This run uses the IHP SG13G2 PDK with a modified .lib file. The gates' delay, capacitance and power values were changed, so the results differ from those of the original IHP SG13G2. The other PDK files (.lef, .gds, wire RC) are unchanged.

`src/rtl/defender_pkg.sv`:
```
// Shared constants and types for the defender game pipeline stages
// (invader, player-projectile and player hit-detect).
package defender_pkg;

   typedef enum logic [1:0] {
      ST_IDLE   = 2'd0,
      ST_ALIVE  = 2'd1,
      ST_INVULN = 2'd2,
      ST_DEAD   = 2'd3
   } hit_state_e;

   localparam int SCREEN_W          = 640;
   localparam int SCREEN_H          = 480;
   localparam int COORD_W           = 10;
   localparam int DEF_LIVES         = 3;
   localparam int DEF_HALF_W        = 10;
   localparam int DEF_HALF_H        = 10;
   localparam int DEF_INVULN_CYCLES = 1024;

   // Magnitude of a - b taken in 11-bit signed space, so 0 vs 1023 is 1023, not 1.
   function automatic logic [10:0] abs_diff11(input logic [9:0] a, input logic [9:0] b);
      logic signed [10:0] d;
      d = $signed({1'b0, a}) - $signed({1'b0, b});
      return d[10] ? 11'(-d) : 11'(d);
   endfunction

endpackage

```
`src/rtl/box_overlap.sv`:
```
// Combinational hitbox test: true when two points lie strictly inside a
// (2*HALF_W-1) x (2*HALF_H-1) window of each other.
module box_overlap
   import defender_pkg::*;
#(
   parameter int HALF_W = DEF_HALF_W,
   parameter int HALF_H = DEF_HALF_H
) (
   input  logic [9:0] a_x_i,
   input  logic [9:0] a_y_i,
   input  logic [9:0] b_x_i,
   input  logic [9:0] b_y_i,
   output logic       overlap_o
);

   localparam logic [10:0] HALF_W_L = 11'(HALF_W);
   localparam logic [10:0] HALF_H_L = 11'(HALF_H);

   logic [10:0] dx_mag;
   logic [10:0] dy_mag;

   assign dx_mag    = abs_diff11(a_x_i, b_x_i);
   assign dy_mag    = abs_diff11(a_y_i, b_y_i);
   assign overlap_o = (dx_mag < HALF_W_L) && (dy_mag < HALF_H_L);

endmodule

```
`src/rtl/player_hit_detect.sv`:
```
// Player hit detection: registered projectile/player overlap followed by a
// lives / invulnerability / game-over FSM that retires enemy shots.
module player_hit_detect
   import defender_pkg::*;
#(
   parameter int HALF_W        = DEF_HALF_W,
   parameter int HALF_H        = DEF_HALF_H,
   parameter int LIVES         = DEF_LIVES,
   parameter int INVULN_CYCLES = DEF_INVULN_CYCLES
) (
   input  logic       clk_4,
   input  logic       clr,
   input  logic       play,
   input  logic [9:0] enemy_projectiles_x,
   input  logic [9:0] enemy_projectiles_y,
   input  logic [9:0] player_x,
   input  logic [9:0] player_y,
   output logic       destroy,
   output logic       hit,
   output logic [1:0] lives,
   output logic       invuln,
   output logic       game_over
);

   localparam int              CNT_W    = $clog2(INVULN_CYCLES);
   localparam logic [CNT_W-1:0] CNT_LOAD = CNT_W'(INVULN_CYCLES - 1);
   localparam logic [1:0]      LIVES_L  = 2'(LIVES);

   logic             box_hit;
   logic             overlap_d;
   logic             overlap_q;
   logic             blank;
   logic             blank_q;
   logic             destroy_q;
   logic             hit_q;
   logic             invuln_q;
   logic             game_over_q;
   logic [1:0]       lives_q;
   logic [CNT_W-1:0] cnt_q;
   hit_state_e       state_q;

   box_overlap #(
      .HALF_W (HALF_W),
      .HALF_H (HALF_H)
   ) u_box (
      .a_x_i     (enemy_projectiles_x),
      .a_y_i     (enemy_projectiles_y),
      .b_x_i     (player_x),
      .b_y_i     (player_y),
      .overlap_o (box_hit)
   );

   assign overlap_d = (enemy_projectiles_y != 10'd0) && box_hit;

   // The overlap register still reflects a retired projectile for the pulse
   // cycle and the one after it, so both are masked.
   assign blank = destroy_q | blank_q;

   always_ff @(posedge clk_4) begin
      if (!clr) begin
         state_q     <= ST_IDLE;
         overlap_q   <= 1'b0;
         blank_q     <= 1'b0;
         destroy_q   <= 1'b0;
         hit_q       <= 1'b0;
         invuln_q    <= 1'b0;
         game_over_q <= 1'b0;
         lives_q     <= LIVES_L;
         cnt_q       <= '0;
      end else begin
         overlap_q <= overlap_d;
         blank_q   <= destroy_q;
         destroy_q <= 1'b0;
         hit_q     <= 1'b0;
         if (!play) begin
            state_q     <= ST_IDLE;
            lives_q     <= LIVES_L;
            cnt_q       <= '0;
            invuln_q    <= 1'b0;
            game_over_q <= 1'b0;
         end else begin
            case (state_q)
               ST_IDLE: begin
                  lives_q <= LIVES_L;
                  state_q <= ST_ALIVE;
               end
               ST_ALIVE: begin
                  if (overlap_q && !blank) begin
                     destroy_q <= 1'b1;
                     hit_q     <= 1'b1;
                     if (lives_q <= 2'd1) begin
                        lives_q     <= 2'd0;
                        game_over_q <= 1'b1;
                        state_q     <= ST_DEAD;
                     end else begin
                        lives_q  <= lives_q - 2'd1;
                        cnt_q    <= CNT_LOAD;
                        invuln_q <= 1'b1;
                        state_q  <= ST_INVULN;
                     end
                  end
               end
               ST_INVULN: begin
                  if (overlap_q && !blank) begin
                     destroy_q <= 1'b1;
                  end
                  if (cnt_q == '0) begin
                     invuln_q <= 1'b0;
                     state_q  <= ST_ALIVE;
                  end else begin
                     cnt_q <= cnt_q - 1'b1;
                  end
               end
               ST_DEAD: begin
                  game_over_q <= 1'b1;
               end
               default: begin
                  state_q <= ST_IDLE;
               end
            endcase
         end
      end
   end

   assign destroy   = destroy_q;
   assign hit       = hit_q;
   assign lives     = lives_q;
   assign invuln    = invuln_q;
   assign game_over = game_over_q;

endmodule

```
`config.mk`:
```
export PLATFORM = ihp-sg13g2
export DESIGN_NAME = player_hit_detect
export DESIGN_NICKNAME = d
export VERILOG_FILES = /design/src/rtl/defender_pkg.sv /design/src/rtl/box_overlap.sv /design/src/rtl/player_hit_detect.sv
export SDC_FILE = /design/constraint.sdc
export NUM_CORES = 1
export LEC_CHECK = 0
export ABC_AREA = 1
export BUFFER_PORTS_ARGS = -buffer_cell sg13g2_buf_2
export CAP_MARGIN = 20
export CORE_UTILIZATION = 32
export CTS_CLUSTER_SIZE = 5
export DETAILED_ROUTE_END_ITERATION = 8
export GPL_ROUTABILITY_DRIVEN = 0
export LIB_FILES = /design/modified/sg13g2_stdcell_typ_1p20V_25C.lib
export PLACE_DENSITY = 0.57
export SLEW_MARGIN = 40
export SYNTH_ARGS = -nofsm -noshare
export SYNTH_HDL_FRONTEND = slang
export SYNTH_HIERARCHICAL = 1
export SYNTH_SLANG_ARGS = --single-unit
```
`constraint.sdc`:
```
create_clock -name clk_4 -period 2.45 [get_ports clk_4]
set_input_delay 0.3675 -clock clk_4 [delete_from_list [all_inputs] [get_ports clk_4]]
set_output_delay 0.3675 -clock clk_4 [all_outputs]
set_load 0.1 [all_outputs]
```
`ihp-sg13g2_excerpts/config.mk`:
```
# From ihp-sg13g2/config.mk (excerpt)
# A value set with ?= is a default, which the design's own settings replace.
export DONT_USE_CELLS += \
sg13g2_lgcp_1 \
sg13g2_sighold \
sg13g2_slgcp_1 \
sg13g2_dfrbp_2
export IO_PLACER_V ?= Metal2
export IO_PLACER_H ?= Metal3
export CORE_MARGIN ?= 17.5
export PLACE_DENSITY ?= 0.65
export MIN_ROUTING_LAYER    ?= Metal2
export MAX_ROUTING_LAYER    ?= Metal5
```
`ihp-sg13g2_excerpts/tech.lef`:
```
# From ihp-sg13g2/lef/sg13g2_tech.lef (excerpt)
LAYER Metal1
  TYPE ROUTING ;
  DIRECTION HORIZONTAL ;
  PITCH 0.42 ;
  WIDTH 0.16 ;
END Metal1
LAYER Metal2
  TYPE ROUTING ;
  DIRECTION VERTICAL ;
  PITCH 0.48 ;
  WIDTH 0.20 ;
END Metal2
LAYER Metal3
  TYPE ROUTING ;
  DIRECTION HORIZONTAL ;
  PITCH 0.42 ;
  WIDTH 0.20 ;
END Metal3
LAYER Metal4
  TYPE ROUTING ;
  DIRECTION VERTICAL ;
  PITCH 0.48 ;
  WIDTH 0.20 ;
END Metal4
LAYER Metal5
  TYPE ROUTING ;
  DIRECTION HORIZONTAL ;
  PITCH 0.42 ;
  WIDTH 0.20 ;
END Metal5
# From ihp-sg13g2/lef/sg13g2_stdcell.lef (excerpt)
SITE CoreSite
  CLASS CORE ;
  SIZE 0.48 BY 3.78 ;
END CoreSite
```
`ihp-sg13g2_excerpts/setRC.tcl`:
```
# From ihp-sg13g2/setRC.tcl (excerpt)
# kohm/um and pF/um, for estimates until the routed wires are extracted.
set_layer_rc -layer Metal2 -resistance 2.53519E-03 -capacitance 1.69121E-04
set_layer_rc -layer Metal3 -resistance 1.54329E-03 -capacitance 1.82832E-04
set_layer_rc -layer Metal4 -resistance 6.31424E-04 -capacitance 1.66454E-04
set_layer_rc -layer Metal5 -resistance 6.84051E-04 -capacitance 8.57431E-05
set_wire_rc -signal -resistance 2.07259E-03 -capacitance 1.73072E-04
set_wire_rc -clock -resistance 2.48603E-03 -capacitance 1.44812E-04
```
`ihp-sg13g2_excerpts/modified/cells.lib`:
```
/* modified .lib (not the original values) */
/* An excerpt, not the whole library; the values are the modified ones that the flow read. It holds,
   for a selection of cell families, the type with the most total area after synthesis of the first
   run. Some cells of the worst setup path after layout of the first run are included. Delay tables
   are given for some arcs of that path, cut to the rows and columns near its slews and loads. Where
   several tables fit an arc's edges, the slowest sets its delay; tables that set no delay on this
   path are left out. The other tables are samples, cut to their first index points. Other cells,
   attributes and tables are omitted. */
/* /design/modified/sg13g2_stdcell_typ_1p20V_25C.lib (modified) */
library (sg13g2_stdcell_typ_1p20V_25C) {
  delay_model : table_lookup;
  capacitive_load_unit (1,pf);
  leakage_power_unit : "1pW";
  time_unit : "1ns";
  voltage_unit : "1V";
  nom_voltage : 1.2;
  power_lut_template (POWER_7x7ds1) {
    variable_1 : input_transition_time;
    variable_2 : total_output_net_capacitance;
  }
  lu_table_template (TIMING_DELAY_7x7ds1) {
    variable_1 : input_net_transition;
    variable_2 : total_output_net_capacitance;
  }
  power_lut_template (passive_POWER_7x1ds1) {
    variable_1 : input_transition_time;
  }
  cell (sg13g2_a21oi_1) {
    area : 9.072;
    cell_leakage_power : 169.426;
    pin (Y) {
      direction : "output";
      function : "!((A1*A2)+B1)";
      timing () {
        related_pin : "B1";
        timing_sense : negative_unate;
        timing_type : combinational;
        when : "(A1 * !A2)";
        cell_rise (TIMING_DELAY_7x7ds1) {
          index_1 ("0.0186, 0.0966, 0.174");
          index_2 ("0.001, 0.0234, 0.039");
          values ( \
            "0.0292062, 0.117402, 0.177184", \
            "0.047173, 0.140659, 0.200604", \
            "0.0581214, 0.162837, 0.223407" \
          );
        }
      }
    }
    pin (A1) {
      direction : "input";
      capacitance : 0.00382768;
    }
    pin (A2) {
      direction : "input";
      capacitance : 0.00387285;
    }
    pin (B1) {
      direction : "input";
      capacitance : 0.00365543;
    }
  }
  cell (sg13g2_buf_1) {
    area : 7.2576;
    cell_leakage_power : 152.237;
    pin (X) {
      direction : "output";
      function : "A";
    }
    pin (A) {
      direction : "input";
      capacitance : 0.002535;
    }
  }
  cell (sg13g2_buf_2) {
    area : 9.072;
    pin (X) {
      direction : "output";
      function : "A";
      timing () {
        related_pin : "A";
        timing_sense : positive_unate;
        timing_type : combinational;
        cell_fall (TIMING_DELAY_7x7ds1) {
          index_1 ("0.0186, 0.0966");
          index_2 ("0.001, 0.0468");
          values ( \
            "0.0347972, 0.0698638", \
            "0.0554774, 0.0912849" \
          );
        }
      }
    }
    pin (A) {
      direction : "input";
      capacitance : 0.00293357;
    }
  }
  cell (sg13g2_dfrbpq_1) {
    area : 48.9888;
    cell_leakage_power : 612.619;
    pin (Q) {
      direction : "output";
      function : "IQ";
      timing () {
        related_pin : "CLK";
        timing_sense : non_unate;
        timing_type : rising_edge;
        cell_rise (TIMING_DELAY_7x7ds1) {
          index_1 ("0.0186, 0.0966, 0.174");
          index_2 ("0.001, 0.0234");
          values ( \
            "0.103166, 0.146227", \
            "0.127963, 0.171403", \
            "0.144904, 0.188265" \
          );
        }
      }
    }
    pin (CLK) {
      direction : "input";
      capacitance : 0.00304665;
      internal_power () {
        rise_power (passive_POWER_7x1ds1) {
          index_1 ("0.0186, 0.0966, 0.174");
          values ( \
            "0.00872697, 0.0084218, 0.00844265" \
          );
        }
      }
    }
    pin (D) {
      direction : "input";
      capacitance : 0.00156158;
    }
    pin (RESET_B) {
      direction : "input";
      capacitance : 0.00559533;
    }
    ff (IQ,IQN) {
      clear : "RESET_B'";
      clocked_on : "CLK";
      next_state : "D";
    }
  }
  cell (sg13g2_inv_1) {
    area : 5.4432;
    cell_leakage_power : 69.3035;
    pin (Y) {
      direction : "output";
      function : "!(A)";
    }
    pin (A) {
      direction : "input";
      capacitance : 0.00312552;
    }
  }
  cell (sg13g2_inv_4) {
    area : 10.8864;
    pin (Y) {
      direction : "output";
      function : "!(A)";
      timing () {
        related_pin : "A";
        timing_sense : negative_unate;
        timing_type : combinational;
        cell_rise (TIMING_DELAY_7x7ds1) {
          index_1 ("0.0186, 0.0966");
          index_2 ("0.001, 0.0936");
          values ( \
            "0.0098589, 0.0498017", \
            "0.0183289, 0.0748262" \
          );
        }
      }
    }
    pin (A) {
      direction : "input";
      capacitance : 0.012231;
    }
  }
  cell (sg13g2_nand2_1) {
    area : 7.2576;
    cell_leakage_power : 129.181;
    pin (Y) {
      direction : "output";
      function : "!(A*B)";
      timing () {
        related_pin : "B";
        timing_sense : negative_unate;
        timing_type : combinational;
        cell_fall (TIMING_DELAY_7x7ds1) {
          index_1 ("0.0186, 0.0966, 0.174");
          index_2 ("0.001, 0.0234");
          values ( \
            "0.0273475, 0.0999765", \
            "0.0465616, 0.128747", \
            "0.0576975, 0.15316" \
          );
        }
      }
    }
    pin (A) {
      direction : "input";
      capacitance : 0.0026262;
    }
    pin (B) {
      direction : "input";
      capacitance : 0.00271009;
    }
  }
  cell (sg13g2_nor2_1) {
    area : 7.2576;
    cell_leakage_power : 93.7036;
    pin (Y) {
      direction : "output";
      function : "!(A+B)";
      internal_power () {
        related_pin : "B";
        rise_power (POWER_7x7ds1) {
          index_1 ("0.0186, 0.0966");
          index_2 ("0.001, 0.0234, 0.039");
          values ( \
            "0.00122381, 0.00145271, 0.00145408", \
            "0.0011781, 0.00131394, 0.0013334" \
          );
        }
      }
    }
    pin (A) {
      direction : "input";
      capacitance : 0.00361841;
    }
    pin (B) {
      direction : "input";
      capacitance : 0.00347368;
    }
  }
  cell (sg13g2_nor2_2) {
    area : 10.8864;
    pin (Y) {
      direction : "output";
      function : "!(A+B)";
      timing () {
        related_pin : "B";
        timing_sense : negative_unate;
        timing_type : combinational;
        cell_fall (TIMING_DELAY_7x7ds1) {
          index_1 ("0.0186, 0.0966");
          index_2 ("0.001, 0.0234");
          values ( \
            "0.012447, 0.0299946", \
            "0.024339, 0.0548414" \
          );
        }
      }
    }
    pin (A) {
      direction : "input";
      capacitance : 0.00690595;
    }
    pin (B) {
      direction : "input";
      capacitance : 0.00666914;
    }
  }
  cell (sg13g2_o21ai_1) {
    area : 9.072;
    cell_leakage_power : 264.678;
    pin (Y) {
      direction : "output";
      function : "!((A1+A2)*B1)";
      timing () {
        related_pin : "A1";
        timing_sense : negative_unate;
        timing_type : combinational;
        cell_rise (TIMING_DELAY_7x7ds1) {
          index_1 ("0.0186, 0.0966, 0.174");
          index_2 ("0.001, 0.0234");
          values ( \
            "0.0367628, 0.122995", \
            "0.0524416, 0.140818", \
            "0.0626362, 0.156071" \
          );
        }
      }
    }
    pin (A1) {
      direction : "input";
      capacitance : 0.00387728;
    }
    pin (A2) {
      direction : "input";
      capacitance : 0.00384169;
    }
    pin (B1) {
      direction : "input";
      capacitance : 0.00369107;
    }
  }
  cell (sg13g2_or4_1) {
    area : 14.5152;
    cell_leakage_power : 196.092;
    pin (X) {
      direction : "output";
      function : "(A+B+C+D)";
      timing () {
        related_pin : "A";
        timing_sense : positive_unate;
        timing_type : combinational;
        cell_rise (TIMING_DELAY_7x7ds1) {
          index_1 ("0.0186, 0.0966");
          index_2 ("0.001, 0.0234, 0.039");
          values ( \
            "0.0452585, 0.091918, 0.121522", \
            "0.0741221, 0.120679, 0.150293" \
          );
        }
      }
    }
    pin (A) {
      direction : "input";
      capacitance : 0.00331245;
    }
    pin (B) {
      direction : "input";
      capacitance : 0.00319635;
    }
    pin (C) {
      direction : "input";
      capacitance : 0.00315442;
    }
    pin (D) {
      direction : "input";
      capacitance : 0.00304933;
    }
  }
  cell (sg13g2_tiehi) {
    area : 7.2576;
    cell_leakage_power : 87.0991;
    pin (L_HI) {
      direction : "output";
      function : "1";
    }
  }
  cell (sg13g2_xnor2_1) {
    area : 14.5152;
    cell_leakage_power : 210.348;
    pin (Y) {
      direction : "output";
      function : "!(A^B)";
      timing () {
        related_pin : "A";
        timing_sense : non_unate;
        timing_type : combinational;
        cell_rise (TIMING_DELAY_7x7ds1) {
          index_1 ("0.0186, 0.0966, 0.174");
          index_2 ("0.001, 0.0234");
          values ( \
            "0.027742, 0.0950716", \
            "0.0417883, 0.111477", \
            "0.0505141, 0.125647" \
          );
        }
      }
      internal_power () {
        related_pin : "B";
        rise_power (POWER_7x7ds1) {
          index_1 ("0.0186, 0.0966");
          index_2 ("0.001, 0.0234");
          values ( \
            "0.00612509, 0.00609963", \
            "0.00586545, 0.00598684" \
          );
        }
      }
    }
    pin (A) {
      direction : "input";
      capacitance : 0.0069148;
    }
    pin (B) {
      direction : "input";
      capacitance : 0.00625862;
    }
  }
}
```
The following results are with the modified .lib, not the original.
# Cells and area after synthesis of the first run, for the excerpt's cell types
[synth_cell_usage] cell_type="dfrbpq_1" count=20 area_um2=979.8
[synth_cell_usage] cell_type="nor2_1" count=52 area_um2=377.4
[synth_cell_usage] cell_type="xnor2_1" count=25 area_um2=362.9
[synth_cell_usage] cell_type="inv_1" count=54 area_um2=293.9
[synth_cell_usage] cell_type="nand2_1" count=35 area_um2=254.0
[synth_cell_usage] cell_type="a21oi_1" count=21 area_um2=190.5
[synth_cell_usage] cell_type="o21ai_1" count=21 area_um2=190.5
[synth_cell_usage] cell_type="nor2_2" count=11 area_um2=119.8
[synth_cell_usage] cell_type="or4_1" count=1 area_um2=14.5
[synth_cell_usage] cell_type="inv_4" count=1 area_um2=10.9
[synth_cell_usage] cell_type="buf_1" count=1 area_um2=7.3
[synth_cell_usage] cell_type="tiehi" count=1 area_um2=7.3
[synth_cell_usage] cell_type="other types (15)" count=79 area_um2=874.5
[synth_cell_usage] cell_type="all cells" count=322 area_um2=3683.2

# Cell delays on the worst setup path of the routed design of the first run
# Loads are pin plus wire capacitance. Wire resistance can move a delay away from a plain table lookup.
[layout_path_start] path_type="input-to-reg" input_arrival_ns=0.3675
[layout_arcs] cell_type="buf_2" arc="A to X" edges="fall to fall" input_wire_delay_ns=0.0000 input_slew_ns=0.0000 fanout=2 load_pF=0.0199 arc_delay_ns=0.0442 out_arrival_ns=0.4117
[layout_arcs] cell_type="inv_4" arc="A to Y" edges="fall to rise" input_wire_delay_ns=0.0002 input_slew_ns=0.0238 fanout=1 load_pF=0.0074 arc_delay_ns=0.0132 out_arrival_ns=0.4251
[layout_arcs] cell_type="nor2_2" arc="B to Y" edges="rise to fall" input_wire_delay_ns=0.0000 input_slew_ns=0.0094 fanout=2 load_pF=0.0118 arc_delay_ns=0.0188 out_arrival_ns=0.4439
[layout_arcs] cell_type="o21ai_1" arc="A1 to Y" edges="fall to rise" input_wire_delay_ns=0.0000 input_slew_ns=0.0187 fanout=2 load_pF=0.0165 arc_delay_ns=0.0964 out_arrival_ns=0.5404
[layout_arcs] cell_type="a21oi_2" arc="A1 to Y" edges="rise to fall" input_wire_delay_ns=0.0002 input_slew_ns=0.1047 fanout=2 load_pF=0.0163 arc_delay_ns=0.0682 out_arrival_ns=0.6088
[layout_arcs] cell_type="nor2b_2" arc="A to Y" edges="fall to rise" input_wire_delay_ns=0.0002 input_slew_ns=0.0498 fanout=2 load_pF=0.0137 arc_delay_ns=0.0493 out_arrival_ns=0.6583
[layout_arcs] cell_type="nor3_2" arc="C to Y" edges="rise to fall" input_wire_delay_ns=0.0002 input_slew_ns=0.0478 fanout=2 load_pF=0.0112 arc_delay_ns=0.0276 out_arrival_ns=0.6861
[layout_arcs] cell_type="nor3_2" arc="C to Y" edges="fall to rise" input_wire_delay_ns=0.0001 input_slew_ns=0.0265 fanout=2 load_pF=0.0139 arc_delay_ns=0.0676 out_arrival_ns=0.7538
[layout_arcs] cell_type="nor2_2" arc="B to Y" edges="rise to fall" input_wire_delay_ns=0.0002 input_slew_ns=0.0748 fanout=2 load_pF=0.0139 arc_delay_ns=0.0364 out_arrival_ns=0.7904
[layout_arcs] cell_type="nor2b_2" arc="A to Y" edges="fall to rise" input_wire_delay_ns=0.0001 input_slew_ns=0.0247 fanout=1 load_pF=0.0082 arc_delay_ns=0.0340 out_arrival_ns=0.8245
[layout_arcs] cell_type="nor2b_2" arc="A to Y" edges="rise to fall" input_wire_delay_ns=0.0000 input_slew_ns=0.0322 fanout=2 load_pF=0.0155 arc_delay_ns=0.0268 out_arrival_ns=0.8513
[layout_arcs] cell_type="nor2b_2" arc="A to Y" edges="fall to rise" input_wire_delay_ns=0.0002 input_slew_ns=0.0254 fanout=1 load_pF=0.0083 arc_delay_ns=0.0342 out_arrival_ns=0.8858
[layout_arcs] cell_type="nor2_2" arc="B to Y" edges="rise to fall" input_wire_delay_ns=0.0001 input_slew_ns=0.0325 fanout=1 load_pF=0.0074 arc_delay_ns=0.0202 out_arrival_ns=0.9061
[layout_arcs] cell_type="nor2_2" arc="B to Y" edges="fall to rise" input_wire_delay_ns=0.0001 input_slew_ns=0.0188 fanout=7 load_pF=0.0344 arc_delay_ns=0.0826 out_arrival_ns=0.9887
[layout_arcs] cell_type="nor3_1" arc="C to Y" edges="rise to fall" input_wire_delay_ns=0.0005 input_slew_ns=0.0974 fanout=1 load_pF=0.0055 arc_delay_ns=0.0391 out_arrival_ns=1.0283
[layout_arcs] cell_type="nor2_1" arc="A to Y" edges="fall to rise" input_wire_delay_ns=0.0000 input_slew_ns=0.0250 fanout=1 load_pF=0.0046 arc_delay_ns=0.0411 out_arrival_ns=1.0694
[layout_arcs] cell_type="nand2_1" arc="A to Y" edges="rise to fall" input_wire_delay_ns=0.0000 input_slew_ns=0.0347 fanout=1 load_pF=0.0043 arc_delay_ns=0.0386 out_arrival_ns=1.1080
[layout_arcs] cell_type="nor2_1" arc="A to Y" edges="fall to rise" input_wire_delay_ns=0.0000 input_slew_ns=0.0301 fanout=1 load_pF=0.0031 arc_delay_ns=0.0366 out_arrival_ns=1.1446
[layout_arcs] cell_type="nand2_1" arc="A to Y" edges="rise to fall" input_wire_delay_ns=0.0000 input_slew_ns=0.0279 fanout=1 load_pF=0.0079 arc_delay_ns=0.0486 out_arrival_ns=1.1932
[layout_arcs] cell_type="nor2_2" arc="B to Y" edges="fall to rise" input_wire_delay_ns=0.0001 input_slew_ns=0.0436 fanout=1 load_pF=0.0036 arc_delay_ns=0.0290 out_arrival_ns=1.2223
[layout_arcs] cell_type="nand2_1" arc="B to Y" edges="rise to fall" input_wire_delay_ns=0.0000 input_slew_ns=0.0234 fanout=1 load_pF=0.0040 arc_delay_ns=0.0384 out_arrival_ns=1.2608
[layout_arcs] cell_type="a21oi_1" arc="B1 to Y" edges="fall to rise" input_wire_delay_ns=0.0000 input_slew_ns=0.0272 fanout=1 load_pF=0.0024 arc_delay_ns=0.0366 out_arrival_ns=1.2974
[layout_capture] t_arrival_ns=1.2974 required_time_ns=2.4754 setup_slack_ns=1.1779

The following results are with the modified .lib, not the original.
==> run_results.csv, run 1 <==
group,metric,value,unit
status,status,"finished, final reports clean",
cts,path_clk_slew,0.02,ns
floorplan,die_h,142,µm
yosys,syn_avg_cell_area,11.4,µm²
detailed_routing,ant_nets,0,
pwr,powerDensity,157,nW/µm²
grt,antenna_found_initial,0,
yosys,ys.warnings.count,4,
floorplan,start_util,32.7,%
cts,clock-sinks,20,
worst_setup_path,slowest_delay,0.10,ns
worst_setup_path,crit_path_frequent_cell,"nor2_2",
worst_hold_path,hold_class,"flip-flop to flip-flop",
final_layout,drive_above_1_share,25.1,%
yosys,synth_cells,322,
pwr,power_frac_clock,18.7,%
cts,ctsResizeCount,0,
pwr,switching_power,0.000204,W
worst_setup_path,crit_arrival,1.30,ns
detailed_routing,drc,0,
sta,fin_tns_setup,0,ns
worst_setup_path,slowest_stage,"o21ai_1",
floorplan,coreArea,11300,µm²
cts,clockBufferDepth,2,
sta,finalCriticalPeriod,1.27,ns
worst_setup_path,cp-end-kind,"flip-flop",
yosys,synth.yosys.seq_area_share,26.6,%
grt,grt_pass1_vias,1910,
cts,postCtsSetupRepairBufs,0,
detailed_routing,wl,5940,µm
sta,post-route-period-util,51.9,%
final_layout,nets,439,
detailed_routing,wire_per_inst,15.1,µm
worst_setup_path,worstSetupStartpointType,"input pin",
placement,dp_hpwl,5220,µm
pwr,internal-power,0.000477,W
sta,drv_fanout,0,
run,max_cap_viol_count,0,
grt,grt_pass1_wl,9890,µm
cts,clockRootBuffer,"buf_4",
pwr,combPwrFrac,30.2,%
yosys,synth_area,3680,µm²
yosys,ys.flop_type,"dfrbpq_1",
cts,cts_tree,"built",
sta,slew_violations,0,
floorplan,dieWidth,142,µm
detailed_routing,vias_per_cell,4.77,
cts,clkLatencyLatePin,0.10,ns
grt,grt_overflow_total,0,
final_layout,stdcell_area,4330,µm²
detailed_routing,num_vias,1878,
cts,hold_buffers,0,
detailed_routing,drt_iter0_drc,88,
sta,rsz0062_at_grt,"no",
cts,htreeDepth,2,
detailed_routing,first_pass_iters,4,
worst_setup_path,crit_family,"simple AND/OR/NAND/NOR gates",
floorplan,num_rows,28,
cts,cts_buffers,5,
sta,worst_pin_slew,0.197,ns
final_layout,area_delta_synth_final,17.5,%
floorplan,taps,0,
pwr,vdd_ir_drop_max,1.16,mV
floorplan,io_pins,49,
pwr,switching_share,29.9,%
floorplan,dieArea,20200,µm²
worst_setup_path,path_buf_inv,2,
sta,clock.fmax,786,MHz
grt,grt_max_degree,8,
worst_setup_path,path_class,"input pin to flip-flop",
worst_setup_path,critPathRequiredTime,2.48,ns
pwr,leakagePower,648,nW
sta,finClkSkew,0.00289,ns
sta,maxSlewHeadroom,92.1,%
grt,grt.total_usage,4.14,%
yosys,synth.distinct_cells,27,
placement,placed_area,4260,µm²
pwr,power_frac_seq,51.1,%
placement,io_buffers,48,
worst_setup_path,path_cells,"buf_2 -> inv_4 -> nor2_2 -> o21ai_1 -> a21oi_2 -> nor2b_2 -> nor3_2 -> nor3_2 -> nor2_2 -> nor2b_2 -> nor2b_2 -> nor2b_2 -> nor2_2 -> nor2_2 -> nor3_1 -> nor2_1 -> nand2_1 -> nor2_1 -> nand2_1 -> nor2_2 -> nand2_1 -> a21oi_1",
sta,setup_viol,0,
yosys,ys_ff_latch,20,
worst_setup_path,cp_max_fo,7,
final_layout,insertedDiodeCount,0,
sta,hold_viol_final,0,
## metal layers
metal | share of wire [%] | routed length (µm) | global-route usage, %
Metal5 | 0 | 0 | 0
Metal3 | 40 | 2400 | 6.56
Metal4 | 0.10 | 6 | 0
Metal2 | 59 | 3530 | 10.4
## cell type report
type	count	area, µm²
Multi-Input combinational cell	240	2350
Fill cell	795	6950
Sequential cell	20	980
Timing Repair Buffer	49	443
Clock buffer	5	72.6
Tie cell	20	145
Inverter	60	341
## synth_stat cells, types with 2 or more instances
library cell	number	area share (%)
inv_1	54	8.0
nor2_1	52	10
nand2_1	35	6.9
xnor2_1	25	9.9
a21oi_1	21	5.2
o21ai_1	21	5.2
dfrbpq_1	20	27
nor2b_1	18	4.4
nor3_1	12	3.0
nor2_2	11	3.3
nor2b_2	11	3.8
nor3_2	9	4.0
inv_2	5	0.99
nand3_1	5	1.2
nand2_2	4	1.2
xor2_1	3	1.2
a21oi_2	2	0.79
nand2b_1	2	0.49
nand2b_2	2	0.79
nand3b_1	2	0.69
nor4_1	2	0.59
## tightest hold or removal path, cell delays in order (launching register included)
cell	delay [ns]
dfrbpq_1	0.11
inv_1	0.03
nor2b_1	0.02
## cell families (layout without fill, tap and decap cells)
group	after synthesis	count (layout)	synth area share, %
simple gates	167	167	41.2
buf+inv	61	114	9.46
flops	20	20	26.6
other cells	1	20	0.197
compound gates	45	45	11.5
xor+xnor	28	28	11.0
## layout by cell type, fill, tap and decap left out
master,instances
o21ai_1,21
nor2b_2,11
nand3b_1,2
a21oi_1,21
inv_2,5
nand2b_2,2
inv_1,54
buf_2,48
inv_4,1
nor2b_1,18
or4_1,1
dfrbpq_1,20
nand2b_1,2
buf_4,5
xor2_1,3
nand3_1,5
a21oi_2,2
a21o_1,1
nor3_2,9
nor2_1,52
nand2_1,35
nor2_2,11
nand2_2,4
nor3_1,12
nor4_1,2
or2_2,1
xnor2_1,25
tiehi,20
buf_1,1
## through the flow
step	std cells	setup WS (ns)	hold WS (ns)	power [W]	utilization, %
6_report	394	1.18	0.183	0.000681	38.4
5_1_grt	394	1.06	0.198	0.000731	38.4
4_1_cts	394	1.17	0.186	0.000689	38.4
3_5_place_dp	389	1.06	0.183	0.000558	37.7
3_3_place_gp	389	1.07	0.180	0.000555	37.7
2_1_floorplan	341	1.23	0.182	0.000511	-
## power groups by stage
stage | sequential, W | clock [W] | combinational [W]
floorplan | 0.000352 | 0 | 0.000159
global placement | 0.000350 | 0 | 0.000204
detailed placement | 0.000350 | 0 | 0.000207
CTS | 0.000348 | 0.000133 | 0.000208
global route | 0.000348 | 0.000146 | 0.000237
finish | 0.000348 | 0.000127 | 0.000206
## state kept, by name, summed over array words and instances (netlist names)
| register | flops |
|---|---|
| blank_q | 1 |
| cnt_q | 10 |
| destroy | 1 |
| game_over | 1 |
| hit | 1 |
| invuln | 1 |
| lives | 2 |
| overlap_q | 1 |
| state_q | 2 |
## path summary, 6_finish.rpt
kind / startpoint / to / slack [ns] / depth (start not counted)
setup / recovery: player_y[0] / overlap_q / 1.18 / 22
hold / removal: destroy / blank_q / 0.18 / 2
setup reg to reg: cnt_q[0] / cnt_q[4] / 1.51 / 10
hold reg to reg: destroy / blank_q / 0.18 / 2
No activity file was read; power rests on OpenSTA's default activity.
==> run 2: changes to the inputs <==
--- a/config.mk
+++ b/config.mk
@@ -13,7 +13,7 @@
 export DETAILED_ROUTE_END_ITERATION = 8
 export GPL_ROUTABILITY_DRIVEN = 0
 export LIB_FILES = /design/modified/sg13g2_stdcell_typ_1p20V_25C.lib
-export PLACE_DENSITY = 0.57
+export PLACE_DENSITY = 0.59
 export SLEW_MARGIN = 40
 export SYNTH_ARGS = -nofsm -noshare
 export SYNTH_HDL_FRONTEND = slang
==> constraint.sdc (replaced) <==
create_clock -name clk_4 -period 1.1 [get_ports clk_4]
set_input_delay 0.165 -clock clk_4 [delete_from_list [all_inputs] [get_ports clk_4]]
set_output_delay 0.165 -clock clk_4 [all_outputs]
set_load 0.1 [all_outputs]
The following results are with the modified .lib, not the original.
==> run_results.csv, run 2 (synthesized netlist as in run 1, its figures left out) <==
group,metric,value,unit
detailed_routing,vias_per_cell,4.79,
worst_setup_path,worstSetupStartpointType,"input pin",
sta,clock.fmax,973,MHz
worst_setup_path,setup.worst_path.end,"overlap_q",
cts,clockRootBuffer,"buf_4",
detailed_routing,wl_metal3,3240,µm
detailed_routing,num_vias,1959,
grt,busiest_layer,"Metal2",
sta,post-route-period-util,93.4,%
grt,grt_overflow_total,0,
final_layout,drive_above_1_share,24.7,%
floorplan,dieArea,20200,µm²
sta,slew_violations,0,
detailed_routing,drt_iter0_drc,65,
placement,io_buffers,48,
worst_setup_path,cp-end-kind,"flip-flop",
pwr,powerDensity,350,nW/µm²
worst_setup_path,reg2reg_slack,0.21,ns
placement,dp_hpwl,5490,µm
cts,cts_tree,"built",
floorplan,coreArea,11300,µm²
grt,metal3_usage,8.36,%
final_layout,largest_reg_flops,10,
sta,finalCriticalPeriod,1.03,ns
cts,cts_buffers,5,
final_layout,mostFrequentLayoutCells,"54 x inv_1, 52 x nor2_1, 48 x buf_2, 34 x nand2_1, 25 x xnor2_1",
detailed_routing,wire_per_inst,15.5,µm
worst_setup_path,critPathRequiredTime,1.13,ns
worst_hold_path,hold_class,"input pin to flip-flop",
cts,clock-sinks,20,
pwr,leakagePower,644,nW
final_layout,insertedDiodeCount,0,
grt,grt_pass1_wl,10300,µm
grt,grt_max_degree,9,
detailed_routing,first_pass_iters,4,
final_layout,layout_commonest_cell,"inv_1",
worst_setup_path,startpoint,"player_y[0]",
floorplan,dieWidth,142,µm
sta,drv_fanout,0,
worst_setup_path,r2r-end,"cnt_q[4]",
worst_setup_path,reg2reg_depth,10,
worst_hold_path,worstHoldStart,"clr",
worst_setup_path,reg2reg_from,"cnt_q[0]",
floorplan,num_rows,28,
final_layout,regMostFlops,"cnt_q",
worst_setup_path,path_class,"input pin to flip-flop",
sta,setup_slack,0.0721,ns
detailed_routing,wl,6340,µm
sta,maxSlewHeadroom,92.1,%
status,status,"finished, final reports clean",
final_layout,n_fill_cell,772,
sta,hold_viol_final,0,
run,max_cap_viol_count,0,
detailed_routing,ant_nets,0,
final_layout,multi_input_area,2360,µm²
pwr,fin_total_pwr,0.00156,W
grt,antenna_found_initial,0,
floorplan,taps,0,
final_layout,area_delta_synth_final,20.8,%
grt,grt_use_metal4,0,%
cts,clkLatencyLatePin,0.10,ns
grt,grt_pass1_vias,2049,
cts,htreeDepth,2,
sta,setup_viol,0,
grt,use_metal2,9.44,%
sta,worst_pin_slew,0.198,ns
sta,rsz0062_at_grt,"yes",
pwr,vdd_ir_drop_max,4.28,mV
final_layout,regArea,980,µm²
worst_setup_path,crit_arrival,1.06,ns
detailed_routing,drc,0,
cts,hold_buffers,0,
detailed_routing,wl_metal2,3090,µm
cts,clockBufferDepth,2,
placement,pre_cts_ws,-0.0196,ns
floorplan,io_pins,49,
floorplan,die_h,142,µm
sta,finClkSkew,0.00202,ns
worst_setup_path,cp_max_fo,7,
floorplan,start_util,32.7,%
cts,path_clk_slew,0.02,ns
grt,grt.total_usage,4.43,%
sta,timing.hold.ws,0.164,ns
final_layout,nets,454,
detailed_routing,route.metal4.wl,15,µm
==> run 2: changes by cell type in the layout (fill, tap and decap cells not counted) <==
cell,change
buf_1,+15
nor3_1,-1
nand2_2,+1
nor3_2,+1
nand2_1,-1
==> run 2: layer usage <==
| metal | vias to the layer above | share of wire, % |
|---|---|---|
| Metal1 | 1161 | - |
| Metal2 | 792 | 49 |
| Metal3 | 6 | 51 |
| Metal4 | 0 | 0.24 |
| Metal5 | - | 0 |
==> run 2: worst min-delay path by stage <==
stage | end | slack (ns) | depth (start not counted)
5_1_grt | blank_q | 0.16 | 2
6_report | blank_q | 0.16 | 2
3_3_place_gp | blank_q | 0.18 | 2
3_5_place_dp | blank_q | 0.18 | 2
4_1_cts | blank_q | 0.16 | 2
2_1_floorplan | cnt_q[3] | 0.18 | 2
==> run 2: layout make-up <==
type                       count  area share (%)
multi-input combinational    240            53.0
sequential                    20            22.0
tie                           20            3.26
inverter                      60            7.67
timing repair buffer          64            12.4
clock buffer                   5            1.63
==> run 2: worst max-delay path: stages <==
cell and delay [ns]:
buf_2 0.04, inv_4 0.01, nor2_2 0.02, o21ai_1 0.08, a21oi_2 0.05, nor2b_2 0.04, nor3_2 0.03, nor3_2 0.07
nor2_2 0.04, nor2b_2 0.03, nor2b_2 0.03, nor2b_2 0.03, nor2_2 0.02, nor2_2 0.08, nor3_1 0.04, nor2_1 0.05
nand2_1 0.04, nor2_1 0.05, nand2_2 0.04, nor2_2 0.03, nand2_1 0.04, a21oi_1 0.04
==> run 2: where the power goes <==
group / internal (W) / total [W] / switching, W
clock network: 0.000123 / 0.000297 / 0.000174
logic: 0.000177 / 0.000483 / 0.000306
registers: 0.000774 / 0.000775 / 0.00000155
total: 0.00107 / 0.00156 / 0.000481
==> run 2: what timing repair did <==
| action | in CTS | in global routing |
|---|---|---|
| setup buffers | 0 | 1 |
| setup endpoints to repair | 0 | 1 |
| resized for setup | 0 | 2 |
==> run 2: per-stage QoR <==
stage	std cells	setup TNS [ns]	instance area, µm²	util, %
CTS	408	0	4430	39.3
global route	409	-0.00287	4450	39.4
finish	409	0	4450	39.4
floorplan	341	0	3820	-
detailed placement	403	-0.0196	4360	38.6
global placement	403	-0.00247	4360	38.6
